### src/rtl/door_access_sequencer_if.sv
// Door sequencer signal bundle: raw presence sensors and lock in,
// per-door servo commands and status out.
interface door_access_sequencer_if;
  logic       presence_1;
  logic       presence_2;
  logic       lock;
  logic       door_open_1;
  logic       door_open_2;
  logic       busy;
  logic [1:0] pending;
  logic       active_door;

  // Environment side: drives the sensors and lock, observes the commands.
  modport master (
    output presence_1, presence_2, lock,
    input  door_open_1, door_open_2, busy, pending, active_door
  );

  // Sequencer side.
  modport slave (
    input  presence_1, presence_2, lock,
    output door_open_1, door_open_2, busy, pending, active_door
  );
endinterface

### src/rtl/door_access_sequencer.sv
// Door access sequencer: synchronises and debounces the two presence
// sensors, latches requests and grants one door at a time round-robin.
// A granted door travels open, holds, travels closed and returns to IDLE;
// a detection of the owning door during hold restarts the hold, and during
// closing reopens the door. The two open commands are mutually exclusive.
module door_access_sequencer #(
  parameter int unsigned DEBOUNCE_CYC = 32'd500_000,
  parameter int unsigned TRAVEL_CYC   = 32'd25_000_000,
  parameter int unsigned HOLD_CYC     = 32'd125_000_000,
  parameter int unsigned CNT_W        = 32'd32
) (
  input logic                   clk,
  input logic                   rst_n,
  door_access_sequencer_if.slave bus
);

  localparam logic [CNT_W-1:0] ONE         = CNT_W'(32'd1);
  localparam logic [CNT_W-1:0] DEB_LAST    = CNT_W'(DEBOUNCE_CYC - 32'd1);
  localparam logic [CNT_W-1:0] TRAVEL_LAST = CNT_W'(TRAVEL_CYC - 32'd1);
  localparam logic [CNT_W-1:0] HOLD_LAST   = CNT_W'(HOLD_CYC - 32'd1);

  typedef enum logic [1:0] {
    ST_IDLE       = 2'd0,
    ST_OPEN_MOVE  = 2'd1,
    ST_HOLD       = 2'd2,
    ST_CLOSE_MOVE = 2'd3
  } state_e;

  // Sensor path, bit0 = door 1, bit1 = door 2, raw polarity (0 = detected).
  logic [1:0]            raw_s;
  logic [1:0]            sync1_r;
  logic [1:0]            sync2_r;
  logic [1:0]            deb_r;
  logic [1:0]            deb_nxt_s;
  logic [1:0][CNT_W-1:0] deb_cnt_r;
  logic [1:0][CNT_W-1:0] deb_cnt_nxt_s;
  logic [1:0]            det_s;
  logic [1:0]            det_nxt_s;

  // Sequencer state.
  state_e     state_r;
  state_e     state_nxt_s;
  logic [CNT_W-1:0] timer_r;
  logic [CNT_W-1:0] timer_nxt_s;
  logic [1:0] door_r;
  logic [1:0] door_nxt_s;
  logic       active_r;
  logic       active_nxt_s;
  logic       last_r;
  logic       last_nxt_s;
  logic [1:0] pending_r;
  logic [1:0] pending_nxt_s;
  logic [1:0] grant_s;
  logic       pick_s;
  logic       busy_r;

  assign raw_s     = {bus.presence_2, bus.presence_1};
  assign det_s     = ~deb_r;
  assign det_nxt_s = ~deb_nxt_s;

  // Two-flop synchroniser per sensor; idles at "absent" (high).
  always_ff @(posedge clk or negedge rst_n) begin
    if (!rst_n) begin
      sync1_r <= 2'b11;
      sync2_r <= 2'b11;
    end else begin
      sync1_r <= raw_s;
      sync2_r <= sync1_r;
    end
  end

  // Debounce: adopt the synchronised level after DEBOUNCE_CYC consecutive differing cycles.
  always_comb begin
    deb_nxt_s     = deb_r;
    deb_cnt_nxt_s = deb_cnt_r;
    for (int i = 0; i < 2; i++) begin
      if (sync2_r[i] != deb_r[i]) begin
        if (deb_cnt_r[i] == DEB_LAST) begin
          deb_nxt_s[i]     = sync2_r[i];
          deb_cnt_nxt_s[i] = '0;
        end else begin
          deb_cnt_nxt_s[i] = deb_cnt_r[i] + ONE;
        end
      end else begin
        deb_cnt_nxt_s[i] = '0;
      end
    end
  end

  // Debounced level and run-length counters.
  always_ff @(posedge clk or negedge rst_n) begin
    if (!rst_n) begin
      deb_r     <= 2'b11;
      deb_cnt_r <= '0;
    end else begin
      deb_r     <= deb_nxt_s;
      deb_cnt_r <= deb_cnt_nxt_s;
    end
  end

  // Next-state, timer, command and request logic for the door FSM.
  always_comb begin
    state_nxt_s  = state_r;
    timer_nxt_s  = timer_r + ONE;
    door_nxt_s   = door_r;
    active_nxt_s = active_r;
    last_nxt_s   = last_r;
    grant_s      = 2'b00;
    // With both doors waiting, serve the one not served last.
    if (pending_r == 2'b11) begin
      pick_s = ~last_r;
    end else begin
      pick_s = pending_r[1];
    end

    case (state_r)
      ST_IDLE: begin
        timer_nxt_s = '0;
        door_nxt_s  = 2'b00;
        if (!bus.lock && (pending_r != 2'b00)) begin
          state_nxt_s   = ST_OPEN_MOVE;
          active_nxt_s  = pick_s;
          grant_s[pick_s] = 1'b1;
          door_nxt_s    = pick_s ? 2'b10 : 2'b01;
        end else begin
          state_nxt_s = ST_IDLE;
        end
      end
      ST_OPEN_MOVE: begin
        if (timer_r == TRAVEL_LAST) begin
          state_nxt_s = ST_HOLD;
          timer_nxt_s = '0;
        end else begin
          state_nxt_s = ST_OPEN_MOVE;
        end
      end
      ST_HOLD: begin
        // Someone still at the owning door keeps it open regardless of lock.
        if (det_s[active_r]) begin
          timer_nxt_s = '0;
        end else if (timer_r == HOLD_LAST) begin
          state_nxt_s = ST_CLOSE_MOVE;
          timer_nxt_s = '0;
          door_nxt_s  = 2'b00;
        end else begin
          state_nxt_s = ST_HOLD;
        end
      end
      ST_CLOSE_MOVE: begin
        // Reopen on a fresh detection while closing; lock does not block this.
        if (det_s[active_r]) begin
          state_nxt_s = ST_OPEN_MOVE;
          timer_nxt_s = '0;
          door_nxt_s  = active_r ? 2'b10 : 2'b01;
        end else if (timer_r == TRAVEL_LAST) begin
          state_nxt_s = ST_IDLE;
          timer_nxt_s = '0;
          last_nxt_s  = active_r;
        end else begin
          state_nxt_s = ST_CLOSE_MOVE;
        end
      end
      default: begin
        state_nxt_s = ST_IDLE;
        timer_nxt_s = '0;
        door_nxt_s  = 2'b00;
      end
    endcase

    // Requests latch while detected and drop only in their grant cycle.
    pending_nxt_s = pending_r;
    for (int i = 0; i < 2; i++) begin
      if (grant_s[i]) begin
        pending_nxt_s[i] = 1'b0;
      end else begin
        pending_nxt_s[i] = pending_r[i] | det_nxt_s[i];
      end
    end
  end

  // FSM state, shared timer, registered outputs and round-robin pointer.
  always_ff @(posedge clk or negedge rst_n) begin
    if (!rst_n) begin
      state_r   <= ST_IDLE;
      timer_r   <= '0;
      door_r    <= 2'b00;
      active_r  <= 1'b0;
      last_r    <= 1'b1;
      pending_r <= 2'b00;
      busy_r    <= 1'b0;
    end else begin
      state_r   <= state_nxt_s;
      timer_r   <= timer_nxt_s;
      door_r    <= door_nxt_s;
      active_r  <= active_nxt_s;
      last_r    <= last_nxt_s;
      pending_r <= pending_nxt_s;
      busy_r    <= (state_nxt_s != ST_IDLE);
    end
  end

  assign bus.door_open_1 = door_r[0];
  assign bus.door_open_2 = door_r[1];
  assign bus.busy        = busy_r;
  assign bus.pending     = pending_r;
  assign bus.active_door = active_r;

endmodule

### src/flat_wrapper.sv
// flat-port wrapper written by rule: the top's interface ports become plain ports
module door_access_sequencer_flat 
#(
  parameter int unsigned DEBOUNCE_CYC = 32'd500_000,
  parameter int unsigned TRAVEL_CYC   = 32'd25_000_000,
  parameter int unsigned HOLD_CYC     = 32'd125_000_000,
  parameter int unsigned CNT_W        = 32'd32
)
  (clk, rst_n, bus_presence_1, bus_presence_2, bus_lock, bus_door_open_1, bus_door_open_2, bus_busy, bus_pending, bus_active_door);
  door_access_sequencer_if bus_i ();
  input logic clk;
  input logic rst_n;
  input wire logic [$bits(bus_i.presence_1)-1:0] bus_presence_1;
  input wire logic [$bits(bus_i.presence_2)-1:0] bus_presence_2;
  input wire logic [$bits(bus_i.lock)-1:0] bus_lock;
  output wire logic [$bits(bus_i.door_open_1)-1:0] bus_door_open_1;
  output wire logic [$bits(bus_i.door_open_2)-1:0] bus_door_open_2;
  output wire logic [$bits(bus_i.busy)-1:0] bus_busy;
  output wire logic [$bits(bus_i.pending)-1:0] bus_pending;
  output wire logic [$bits(bus_i.active_door)-1:0] bus_active_door;
  assign bus_i.presence_1 = bus_presence_1;
  assign bus_i.presence_2 = bus_presence_2;
  assign bus_i.lock = bus_lock;
  assign bus_door_open_1 = bus_i.door_open_1;
  assign bus_door_open_2 = bus_i.door_open_2;
  assign bus_busy = bus_i.busy;
  assign bus_pending = bus_i.pending;
  assign bus_active_door = bus_i.active_door;
  door_access_sequencer #(.DEBOUNCE_CYC(DEBOUNCE_CYC), .TRAVEL_CYC(TRAVEL_CYC), .HOLD_CYC(HOLD_CYC), .CNT_W(CNT_W)) u_core (.clk(clk), .rst_n(rst_n), .bus(bus_i));
endmodule
### config.mk
export PLATFORM = asap7
export DESIGN_NAME = door_access_sequencer_flat
export DESIGN_NICKNAME = d
export VERILOG_FILES = /design/src/rtl/door_access_sequencer_if.sv /design/src/rtl/door_access_sequencer.sv /design/src/flat_wrapper.sv
export SDC_FILE = /design/constraint.sdc
export NUM_CORES = 1
export LEC_CHECK = 0
export ABC_AREA = 1
export BUFFER_PORTS_ARGS = -buffer_cell BUFx4_ASAP7_75t_R
export CORE_ASPECT_RATIO = 0.5
export CORE_MARGIN = 1
export CORE_UTILIZATION = 60
export CORNER = WC
export DETAILED_ROUTE_END_ITERATION = 8
export PLACE_DENSITY_LB_ADDON = 0.12
export SLEW_MARGIN = 20
export SYNTH_ARGS = -nofsm -noshare
export SYNTH_HDL_FRONTEND = slang
export SYNTH_SLANG_ARGS = --single-unit
### constraint.sdc
# times in ps, capacitances in fF
create_clock -name clk -period 960 [get_ports clk]
set_input_delay 96 -clock clk [delete_from_list [all_inputs] [get_ports clk]]
set_output_delay 96 -clock clk [all_outputs]
set_load 0.5 [all_outputs]
After elaboration in Yosys (flattened, before gate mapping)
Cells that the tools add are included.
- register bits: 111
- $add $sub $neg: 3
- order comparisons: 3
- equality and inequality tests: 13
- muxes and demuxes: 36
- bitwise gates (word level): 6
- reductions and logical operators: 10
- operators with widths (cell ; number):
    $mux 32 ; 8
    $pmux 32 s4 ; 1
    $add 32x1->32 const B ; 3
    $eq 32x19->1 const B ; 2
    $eq 32x25->1 const B ; 1
    $eq 32x27->1 const B ; 1
    $mux 2 ; 12
    $mux 1 ; 12
    $pmux 2 s4 ; 1
    $eq 2x2->1 const B ; 3
    $pmux 2 s3 ; 1
    $lt 1x2->1 const B ; 2
    $ne 2x1->1 const B ; 2
    $not 2->2 ; 2
    $reduce_and 4->1 ; 1
    $reduce_bool 2->1 ; 2
    $reduce_and 3->1 ; 1
    $reduce_bool 3->1 ; 1
    $eq 2x1->1 const B ; 1
    $logic_and 1x1->1 ; 2
    $logic_not 2->1 ; 1
    $ne 1x1->1 ; 2
    $ne 2x2->1 const B ; 1
    $not 1->1 ; 2
    other kinds (5) ; 6

Longest topological paths before layout
Gate-level depths: netlist (run 1).
- word-level depth: 9
- depth in mapped cells: 10

Least setup slack after synthesis (run 1)
Ideal clock, no wire load.
- path kind: register to register
- start: register u_core.timer_r[0]
- end: register u_core.timer_r[8]
- arrival time: 413.0 ps
- setup slack: 512.2 ps
- cell stages (with the launch flop): 9
- path buffers: 1
- period minus slack after synthesis: 447.8 ps
- path through: DFFASRHQNx1 NOR2x2 NAND3x2 NOR3x2 NAND2x1 NAND2x1 NAND2x2 BUFx12f AND3x4
- longest elaborated chain between the ends: 4
- ends and longest elaborated chain (element ; line ; source):
    start, declared ; door_access_sequencer.sv:43 ; logic [CNT_W-1:0] timer_r;
    start signal, assigned ; door_access_sequencer.sv:193 ; timer_r <= timer_nxt_s;
    $add 32x1->32, or another cell as far along ; door_access_sequencer.sv:104 ; timer_nxt_s = timer_r + ONE;
    $mux 32, on equally long branches ; door_access_sequencer.sv:130, door_access_sequencer.sv:155, door_access_sequencer.sv:141 ;
    $mux 32, on equally long branches ; door_access_sequencer.sv:151, door_access_sequencer.sv:139 ;
    $pmux 32 s4 (*) ; door_access_sequencer.sv:116 ; case (state_r)
    via u_core.timer_nxt_s[8] ; door_access_sequencer.sv:44 ; logic [CNT_W-1:0] timer_nxt_s;
The timed path passes the listed nets; every way through them passes the cells marked *.
A chain may end at the register's enable or synchronous reset.

Worst setup path after layout (run 1)
- start: register u_core.timer_r[0]
- end: register u_core.timer_r[26]
The elaborated chain is that of the path after synthesis.

==> results of run 1 <==
[layer usage]
layer	vias up	share of wire	global-route usage
M7	-	0	0
M6	0	0	0
M5	0	0.0087	0.0117
M4	23	0.074	0.0192
M3	305	0.52	0.195
M2	3564	0.40	0.216
M1	2492	-	-
[layout make-up]
type / instances / area, µm²
clock inverters: 5 / 0.510
flip-flops and latches: 111 / 42.1
repair buffers: 16 / 1.98
multi-input cells: 508 / 54.4
fillers: 896 / 52.4
clock buffers: 10 / 1.12
well taps: 66 / 1.92
inverters: 108 / 4.86
tie cells: 111 / 4.86
[cells by family after synthesis]
logic type | share of synthesized area
compound gates | 0.0877
xor+xnor | 0.0235
buf+inv | 0.0566
flops | 0.411
other cells | 0.000428
simple gates | 0.420
[flip-flops by register name (all words and copies together), names as in the netlist]
signal                  flops
u_core.last_r               1
u_core.door_r               2
u_core.bus.busy             1
u_core.bus.active_door      1
u_core.deb_r                2
u_core.state_r              2
u_core.deb_cnt_r           64
u_core.sync2_r              2
u_core.bus.pending          2
u_core.timer_r             32
u_core.sync1_r              2
[worst max path at each step]
stage                      start            endpoint  slack, ps  cells after the start
2_1_floorplan  u_core.timer_r[0]   u_core.timer_r[8]        512                      8
5_1_grt        u_core.timer_r[0]  u_core.timer_r[26]        382                      8
6_report       u_core.timer_r[0]  u_core.timer_r[26]        410                      8
3_3_place_gp   u_core.timer_r[0]  u_core.timer_r[26]        422                      8
3_5_place_dp   u_core.timer_r[0]  u_core.timer_r[26]        412                      8
4_1_cts        u_core.timer_r[0]  u_core.timer_r[26]        406                      8
[power breakdown]
part	internal, µW	total (µW)	switching [µW]
combinational	2.45	10.4	7.03
clock	19.5	56.0	36.4
sequential	62.4	63.3	0.681
total	84.4	130	44.1
[critical path, delay by kind of cell (launching register included)]
family	cells	cell delay (ps)
flip-flops	1	124
buffers and inverters	1	63
AO/OA/AOI/OAI	1	31
AND/OR/NAND/NOR	6	297
[synth_stat cells (2+ instances only)]
cell,instances,area [µm²]
NOR3x2,3,0.875
XNOR2x2,4,0.642
NAND2x1,104,9.10
AO32x1,2,0.233
AO21x1,19,1.66
BUFx12f,2,0.525
OR4x1,3,0.306
NAND3x2,4,1.17
INVx2,4,0.233
NAND2x2,9,1.31
AOI21x1,27,3.15
NOR3x1,13,2.08
OAI21x1,24,2.80
AND2x4,3,0.437
AND4x1,21,2.14
AND3x4,17,3.47
NOR2x1,97,8.49
AND2x2,40,3.50
OR2x2,2,0.175
INVx1,102,4.46
XOR2x2,11,1.76
OA21x2,10,1.02
BUFx2,4,0.292
NOR2x2,7,1.02
NAND3x1,18,2.89
OR3x1,15,1.31
DFFASRHQNx1,111,42.1
AND3x1,53,4.64
[metrics by stage]
| stage | area, µm² | setup WS (ps) | power [µW] | instances | hold WS [ps] |
|---|---|---|---|---|---|
| after floorplan | 107 | 512 | 72.0 | 845 | 53.2 |
| after global placement | 109 | 422 | 74.8 | 915 | 69.3 |
| after detailed placement | 109 | 412 | 74.9 | 915 | 72.5 |
| after CTS | 111 | 406 | 130 | 930 | 0.469 |
| after global routing | 112 | 382 | 134 | 935 | 2.23 |
| final | 112 | 410 | 130 | 935 | 10.8 |
[repair_timing]
action,in CTS,in global routing
endpoints found under the hold margin,0,12
hold buffers,0,3
setup buffers,0,0
gates resized for setup,0,0
==> impl_metrics.ini, run 1 <==
[cts]
htree_levels = 3
root_buffer = BUFx4
clk_pin_slew_worst_paths_ps = 48
cts_buffers = 9
clock_latency_ps = 100
clock_sinks = 111
clk_path_buf_depth = 2
cts_tree = built

[floorplan]
pin_count = 11
coreArea_um2 = 164
start_util = 0.623
die_x_um = 20.5
dieHeight_um = 11.2
die_area_um2 = 230
std_cell_rows = 33

[grt]
grt_util_all_layers = 0.0910
grt_overflow = 0
grt_pass1_vias = 5960
grt_pass1_wl_um = 2740
grt_max_degree = 81

[critical_path]
reg2reg_to = u_core.timer_r[26]
slowest_stage = DFFASRHQNx1
reg2reg_setup_slack_ps = 410
cp_max_fo = 24
required_ps = 1028
cp_data_arrival_time_ps = 619
reg2reg_depth = 8
critPathLaunchType = flip-flop
path_cells = NOR2x2 -> NAND3x2 -> NOR3x2 -> NAND2x1 -> NAND2x1 -> NAND2x2 -> INVx4 -> AOI21x1
crit_path_max_incr_delay_ps = 124
critPathCaptureType = flip-flop
r2r_start = u_core.timer_r[0]
crit_top_cell = NAND2x1
criticalPathCategory = flip-flop to flip-flop

[power]
p_per_area_nw_per_um2 = 1160
ir_drop_mv = 0.636
power_leakage_uw = 1.15

[sta]
drv_slew = 0
finalSetupViolCount = 0
tns_ps = 0
hold_viol = 0
rsz0062_at_grt = no
fin_skew_ps = 9.42
period_share = 0.573
fin_crit_ps = 550
max_slew_margin = 0.322
tightest_slew_ps = 217
clock.fmax_ghz = 1.82

[drt]
drt-total-wl_um = 1600
m3WireLength_um = 826
vias = 6384
drc = 0
wl_m4_um = 118
drtAntennaViolNets = 0
viasPerCell = 6.83
drt_first_pass_iters = 4
drt-m2-wl_um = 642
wl_per_cell_um = 1.71
drtIter0Drc = 136

[final_layout]
fin_nets = 870
syn2layout_area_growth_pct = 9.21
fin_util = 0.681
mostFrequentLayoutCells = DFFASRHQNx1, TIEHIx1, NAND2x1
num_antenna_cells = 0
drive_above_1_share = 0.171

[synthesis]
ys_ff_latch = 111
ys_seq_area_frac = 0.411
yosysUniqueCellTypes = 34
synth_top_flop_cell = DFFASRHQNx1
async_flop_share = 1.00
synthCells = 735
mappedNetlistArea_um2 = 102
postSynthAreaPerCell_um2 = 0.139
synth_warnings = 1

[placed_design]
gp_congestion = 0.563
io_buffer_count = 10
hpwl_um = 1220

[hold_path]
timing.hold.worst.class = input port to async pin

[run]
maxCapViolCount = 0

[run_status]
status = finished clean
Power figures use the tool's default switching activity.
==> run 2, diff against run 1 <==
Settings changed: CORE_UTILIZATION 60 to 57.
Clock period 960 ps to 450 ps, I/O delays scaled along.
==> impl_metrics.ini, run 2 (synthesis results as in run 1) <==
[power]
p_total_uw = 280
pwr-share-comb = 0.081
ir_drop_mv = 1.52
power_leakage_uw = 1.31
p_per_area_nw_per_um2 = 2350
swShare = 0.350
p_sw_uw = 97.9
seq_power_share = 0.481
p_clk_frac = 0.438
intPower_uw = 181

[sta]
max_slew_margin = 0.598
fin_crit_ps = 446
clock.fmax_ghz = 2.24
tightest_slew_ps = 129
rsz0062_at_grt = yes
setup_ws_ps = 3.87
period_share = 0.991
finalSetupViolCount = 0
fin_skew_ps = 8.76
hold_viol = 0
drv_slew = 0

[critical_path]
cp_max_fo = 6
crit_path_max_incr_delay_ps = 106
slowest_stage = DFFASRHQNx1
path_delay_family = simple AND/OR/NAND/NOR gates
critPathCaptureType = flip-flop
cp_data_arrival_time_ps = 519
critPathLaunchType = flip-flop
crit_buf_inv = 1
crit_top_cell = NAND2x1
criticalPathCategory = flip-flop to flip-flop
path_cells = NAND2x1 -> NOR2x1 -> NAND2x1 -> NOR3x2 -> NAND2x1 -> NAND2x1 -> NAND2x2 -> BUFx6f -> AND3x4
required_ps = 523

[final_layout]
regMostFlops = u_core.deb_cnt_r
drive_above_1_share = 0.255
largestRegisters = u_core.deb_cnt_r (64), u_core.timer_r (32)
largest_register_ffs = 64
fin_cells = 1034
syn2layout_area_growth_pct = 16.4
fin_nets = 966
fin_util = 0.686
num_antenna_cells = 0
mostFrequentLayoutCells = DFFASRHQNx1, TIEHIx1, NAND2x1

[floorplan]
die_area_um2 = 240
std_cell_rows = 34
dieHeight_um = 11.5
coreArea_um2 = 174
die_x_um = 20.9
pin_count = 11
start_util = 0.590

[drt]
drtIter0Drc = 97
drc = 0
vias = 6896
drtAntennaViolNets = 0
wl_per_cell_um = 1.69
viasPerCell = 6.67
drt_first_pass_iters = 4
drt-total-wl_um = 1750

[placed_design]
gp_congestion = 0.551
place_inst = 981
hpwl_um = 1310
io_buffer_count = 10
dp_slack_ps = 1.38

[cts]
cts_buffers = 9
clock_sinks = 111
cts_tree = built
htree_levels = 3
root_buffer = BUFx4
clock_latency_ps = 102
clk_pin_slew_worst_paths_ps = 50
clk_path_buf_depth = 2

[run_status]
status = finished clean

[grt]
grt_pass1_vias = 6362
grt_util_all_layers = 0.0912
grt_pass1_wl_um = 2910
grt_overflow = 0
grt_max_degree = 39

[run]
maxCapViolCount = 0

[hold_path]
timing.hold.worst.class = input port to flip-flop
-- run 2: worst register-to-register path, delay by kind of cell (launching register included) --
kind / cells / stage delay, ps
buffers and inverters: 1 / 46
flip-flops: 1 / 106
AND/OR/NAND/NOR: 8 / 265
-- run 2: repair_timing --
item                       4_1_cts  5_1_grt
pin swaps                        0       13
hold buffers                    10        0
setup endpoints to repair       17       30
setup buffers                    6       20
hold endpoints to repair        54        0
gates cloned                     0        1
-- run 2: final timing paths --
| kind | startpoint | to | slack [ps] | cells after the start |
|---|---|---|---|---|
| setup / recovery | u_core.timer_r[30] | u_core.timer_r[5] | 4 | 9 |
| hold / removal | bus_lock | u_core.door_r[1] | 22 | 5 |
| setup reg to reg | u_core.timer_r[30] | u_core.timer_r[5] | 4 | 9 |
| hold reg to reg | u_core.sync1_r[1] | u_core.sync2_r[1] | 66 | 1 |
| max in group asynchronous | rst_n | u_core.deb_cnt_r[27] | 319 | 5 |
| min in group asynchronous | rst_n | u_core.state_r[1] | 22 | 4 |
-- run 2: metrics by stage --
stage               hold slack, ps  setup TNS (ps)  instance area [µm²]
floorplan                     2.16               0                  107
global placement              63.5               0                  114
detailed placement            63.7               0                  114
CTS                           13.6               0                  117
global route                  16.2            -159                  119
finish                        21.6               0                  119
-- run 2: power groups by stage --
stage / clock network [µW] / registers [µW] / logic [µW]
2_1_floorplan: 0 / 139 / 13.0
3_3_place_gp: 0 / 139 / 20.4
3_5_place_dp: 0 / 139 / 20.5
4_1_cts: 125 / 135 / 21.9
5_1_grt: 131 / 135 / 24.6
6_report: 123 / 135 / 22.8
-- run 2: area by class of cell --
cell class                      count  area, µm²
Multi-Input combinational cell    508       54.4
Clock buffer                       10       1.09
Tap cell                           68       1.98
Sequential cell                   111       42.1
Tie cell                          111       4.86
Fill cell                         949       54.4
Clock inverter                      6      0.846
Inverter                          108       4.86
Timing Repair Buffer              112       9.00
-- run 2: layer usage --
layer	global-route usage	routed length (µm)
M7	0	0
M6	0	0
M5	0.0142	20
M4	0.0217	111
M3	0.197	932
M2	0.210	683
==> run 3, diff against run 2 <==
Settings changed: ABC_AREA 1 to 0, CAP_MARGIN set to 10.
==> impl_metrics.ini, run 3 <==
[synthesis]
ys_ff_latch = 111
yosysUniqueCellTypes = 29
mappedNetlistArea_um2 = 82.2
synth_warnings = 1
yosysTopAreaCell = DFFASRHQNx1
synth_top_flop_cell = DFFASRHQNx1
synth.top_cell.area_share = 0.512
ys_seq_area_frac = 0.512
yosys-top-cells-area = DFFASRHQNx1, AND3x1, NAND2x1
yosys-top-cells-count = DFFASRHQNx1, AND3x1, NAND2x1
postSynthAreaPerCell_um2 = 0.153
synth.most_common_cell = DFFASRHQNx1
async_flop_share = 1.00
synthCells = 538

[cts]
htree_levels = 3
clk_path_buf_depth = 2
root_buffer = BUFx4
cts_tree = built
clock_latency_ps = 99
clock_sinks = 111
clk_pin_slew_worst_paths_ps = 46
cts_buffers = 9

[final_layout]
stdcell_area_um2 = 106
mostFrequentLayoutCell = BUFx2
drive_above_1_share = 0.361
regMostFlops = u_core.deb_cnt_r
mostFrequentLayoutCells = BUFx2, DFFASRHQNx1, TIEHIx1
syn2layout_area_growth_pct = 28.5
fin_nets = 834
num_antenna_cells = 0
largest_register_ffs = 64
largestRegisters = u_core.deb_cnt_r (64), u_core.timer_r (32)

[drt]
viasPerCell = 6.85
drtAntennaViolNets = 0
drtIter0Drc = 188
drt-total-wl_um = 1480
vias = 6122
drc = 0
wl_per_cell_um = 1.66
drt_first_pass_iters = 4

[sta]
drv_slew = 0
period_share = 1.11
fin_crit_ps = 500
max_slew_margin = 0.613
fin_skew_ps = 8.23
setup_ws_ps = -50.3
tightest_slew_ps = 124
hold_ws_ps = 6.78
finalSetupViolCount = 63
clock.fmax_ghz = 2.00
rsz0062_at_grt = yes
hold_viol = 0

[power]
seq_power_share = 0.443
swShare = 0.319
p_total_uw = 347
intPower_uw = 235
ir_drop_mv = 1.28
p_clk_frac = 0.349
power_leakage_uw = 1.21
pwr-share-comb = 0.209
p_sw_uw = 111
p_per_area_nw_per_um2 = 3280

[grt]
grt_max_degree = 74
grt_overflow = 0
grt_util_m4 = 0.0209
grt_util_all_layers = 0.0933
grt_pass1_vias = 5551
grtUsagem3 = 0.202
top_usage_layer = M2
grt_pass1_wl_um = 2500
m2_usage = 0.217

[critical_path]
criticalPathCategory = flip-flop to flip-flop
path_cells = OR5x1 -> OR5x1 -> OR3x2 -> OR5x1 -> NAND2x1 -> AND3x2
crit_buf_inv = 0
required_ps = 522
path_delay_family = simple AND/OR/NAND/NOR gates
cp_max_fo = 6
crit_top_cell = OR5x1
critPathCaptureType = flip-flop
cp_data_arrival_time_ps = 572
slowest_stage = DFFASRHQNx1
crit_path_max_incr_delay_ps = 100
critPathLaunchType = flip-flop

[placed_design]
hpwl_um = 1040
gp_congestion = 0.531
postPlaceCellArea_um2 = 98.8
io_buffer_count = 10
dp_slack_ps = -68.9

[floorplan]
std_cell_rows = 31
die_x_um = 19.0
die_area_um2 = 199
start_util = 0.581
pin_count = 11
coreArea_um2 = 141
dieHeight_um = 10.5

[run_status]
status = finished, violations left
failed_checks = negative setup slack

[hold_path]
timing.hold.worst.class = input port to flip-flop

[run]
maxCapViolCount = 0
[run 3: cell types whose count changed after synthesis, sizes merged, moves of 17 or more]
cell | previous run | this run
NAND3 | 22 | 2
NAND2 | 113 | 56
NOR2 | 104 | 13
OR4 | 3 | 28
INV | 108 | 31
OR2 | 2 | 25
BUF | 7 | 24
AOI21 | 27 | 9
OR3 | 15 | 36
AND2 | 43 | 26
[run 3: path summary, 6_finish.rpt]
| kind | startpoint | to | slack, ps | cells past startpoint |
|---|---|---|---|---|
| worst max-delay path | u_core.timer_r[2] | u_core.timer_r[22] | -50 | 6 |
| max in group asynchronous | rst_n | u_core.sync2_r[0] | 332 | 5 |
| worst min-delay path | bus_presence_2 | u_core.sync1_r[1] | 7 | 3 |
| worst min register to register | u_core.sync1_r[1] | u_core.sync2_r[1] | 68 | 1 |
| min in group asynchronous | rst_n | u_core.timer_r[29] | 17 | 4 |
| worst max register to register | u_core.timer_r[2] | u_core.timer_r[22] | -50 | 6 |
[run 3: per-layer routing]
metal / wire length [µm] / vias up
M7: 0 / -
M6: 0 / 0
M5: 15 / 0
M4: 114 / 21
M3: 788 / 297
M2: 563 / 3453
M1: - / 2351
[run 3: layout make-up]
class / instances / area [µm²]
Sequential cell: 111 / 42.1
Multi-Input combinational cell: 372 / 37.4
Fill cell: 711 / 35.9
Timing Repair Buffer: 193 / 16.4
Tie cell: 111 / 4.86
Tap cell: 62 / 1.81
Clock buffer: 12 / 1.50
Inverter: 31 / 1.36
Clock inverter: 2 / 0.160
[run 3: per-stage QoR]
step | utilization | setup TNS, ps | std cells
floorplan | - | -2731 | 648
global placement | 0.698 | -1624 | 837
detailed placement | 0.698 | -1745 | 837
CTS | 0.728 | -1465 | 875
global route | 0.746 | -2242 | 894
finish | 0.746 | -1494 | 894
[run 3: power by group through the flow]
stage | Combinational [µW] | Clock, µW | Sequential [µW]
floorplan | 39.3 | 0 | 161
global placement | 66.6 | 0 | 158
detailed placement | 67.0 | 0 | 158
CTS | 70.1 | 122 | 153
global route | 76.5 | 128 | 154
finish | 72.4 | 121 | 153
[run 3: repair_timing]
action,CTS,global route
gates resized for setup,20,18
endpoints found under the setup margin,60,76
hold buffers,5,1
endpoints found under the hold margin,66,54
setup buffers,19,20
pin swaps,31,26
gates cloned,0,1
[run 3: cell families (layout without fill, tap and decap cells)]
kind of cell              Yosys count  in the layout  share of synthesized area
other                               1            111                   0.000532
DFF                               111            111                      0.512
and+or+nand+nor                   290            291                      0.324
buffers and inverters              55            238                     0.0385
xor gates and xnor gates           21             21                     0.0410
AOI/OAI and AO/OA                  60             60                     0.0834
[run 3: worst min-delay path, delay by kind of cell]
kind	cells	cell delay, ps
buffers and inverters	3	87
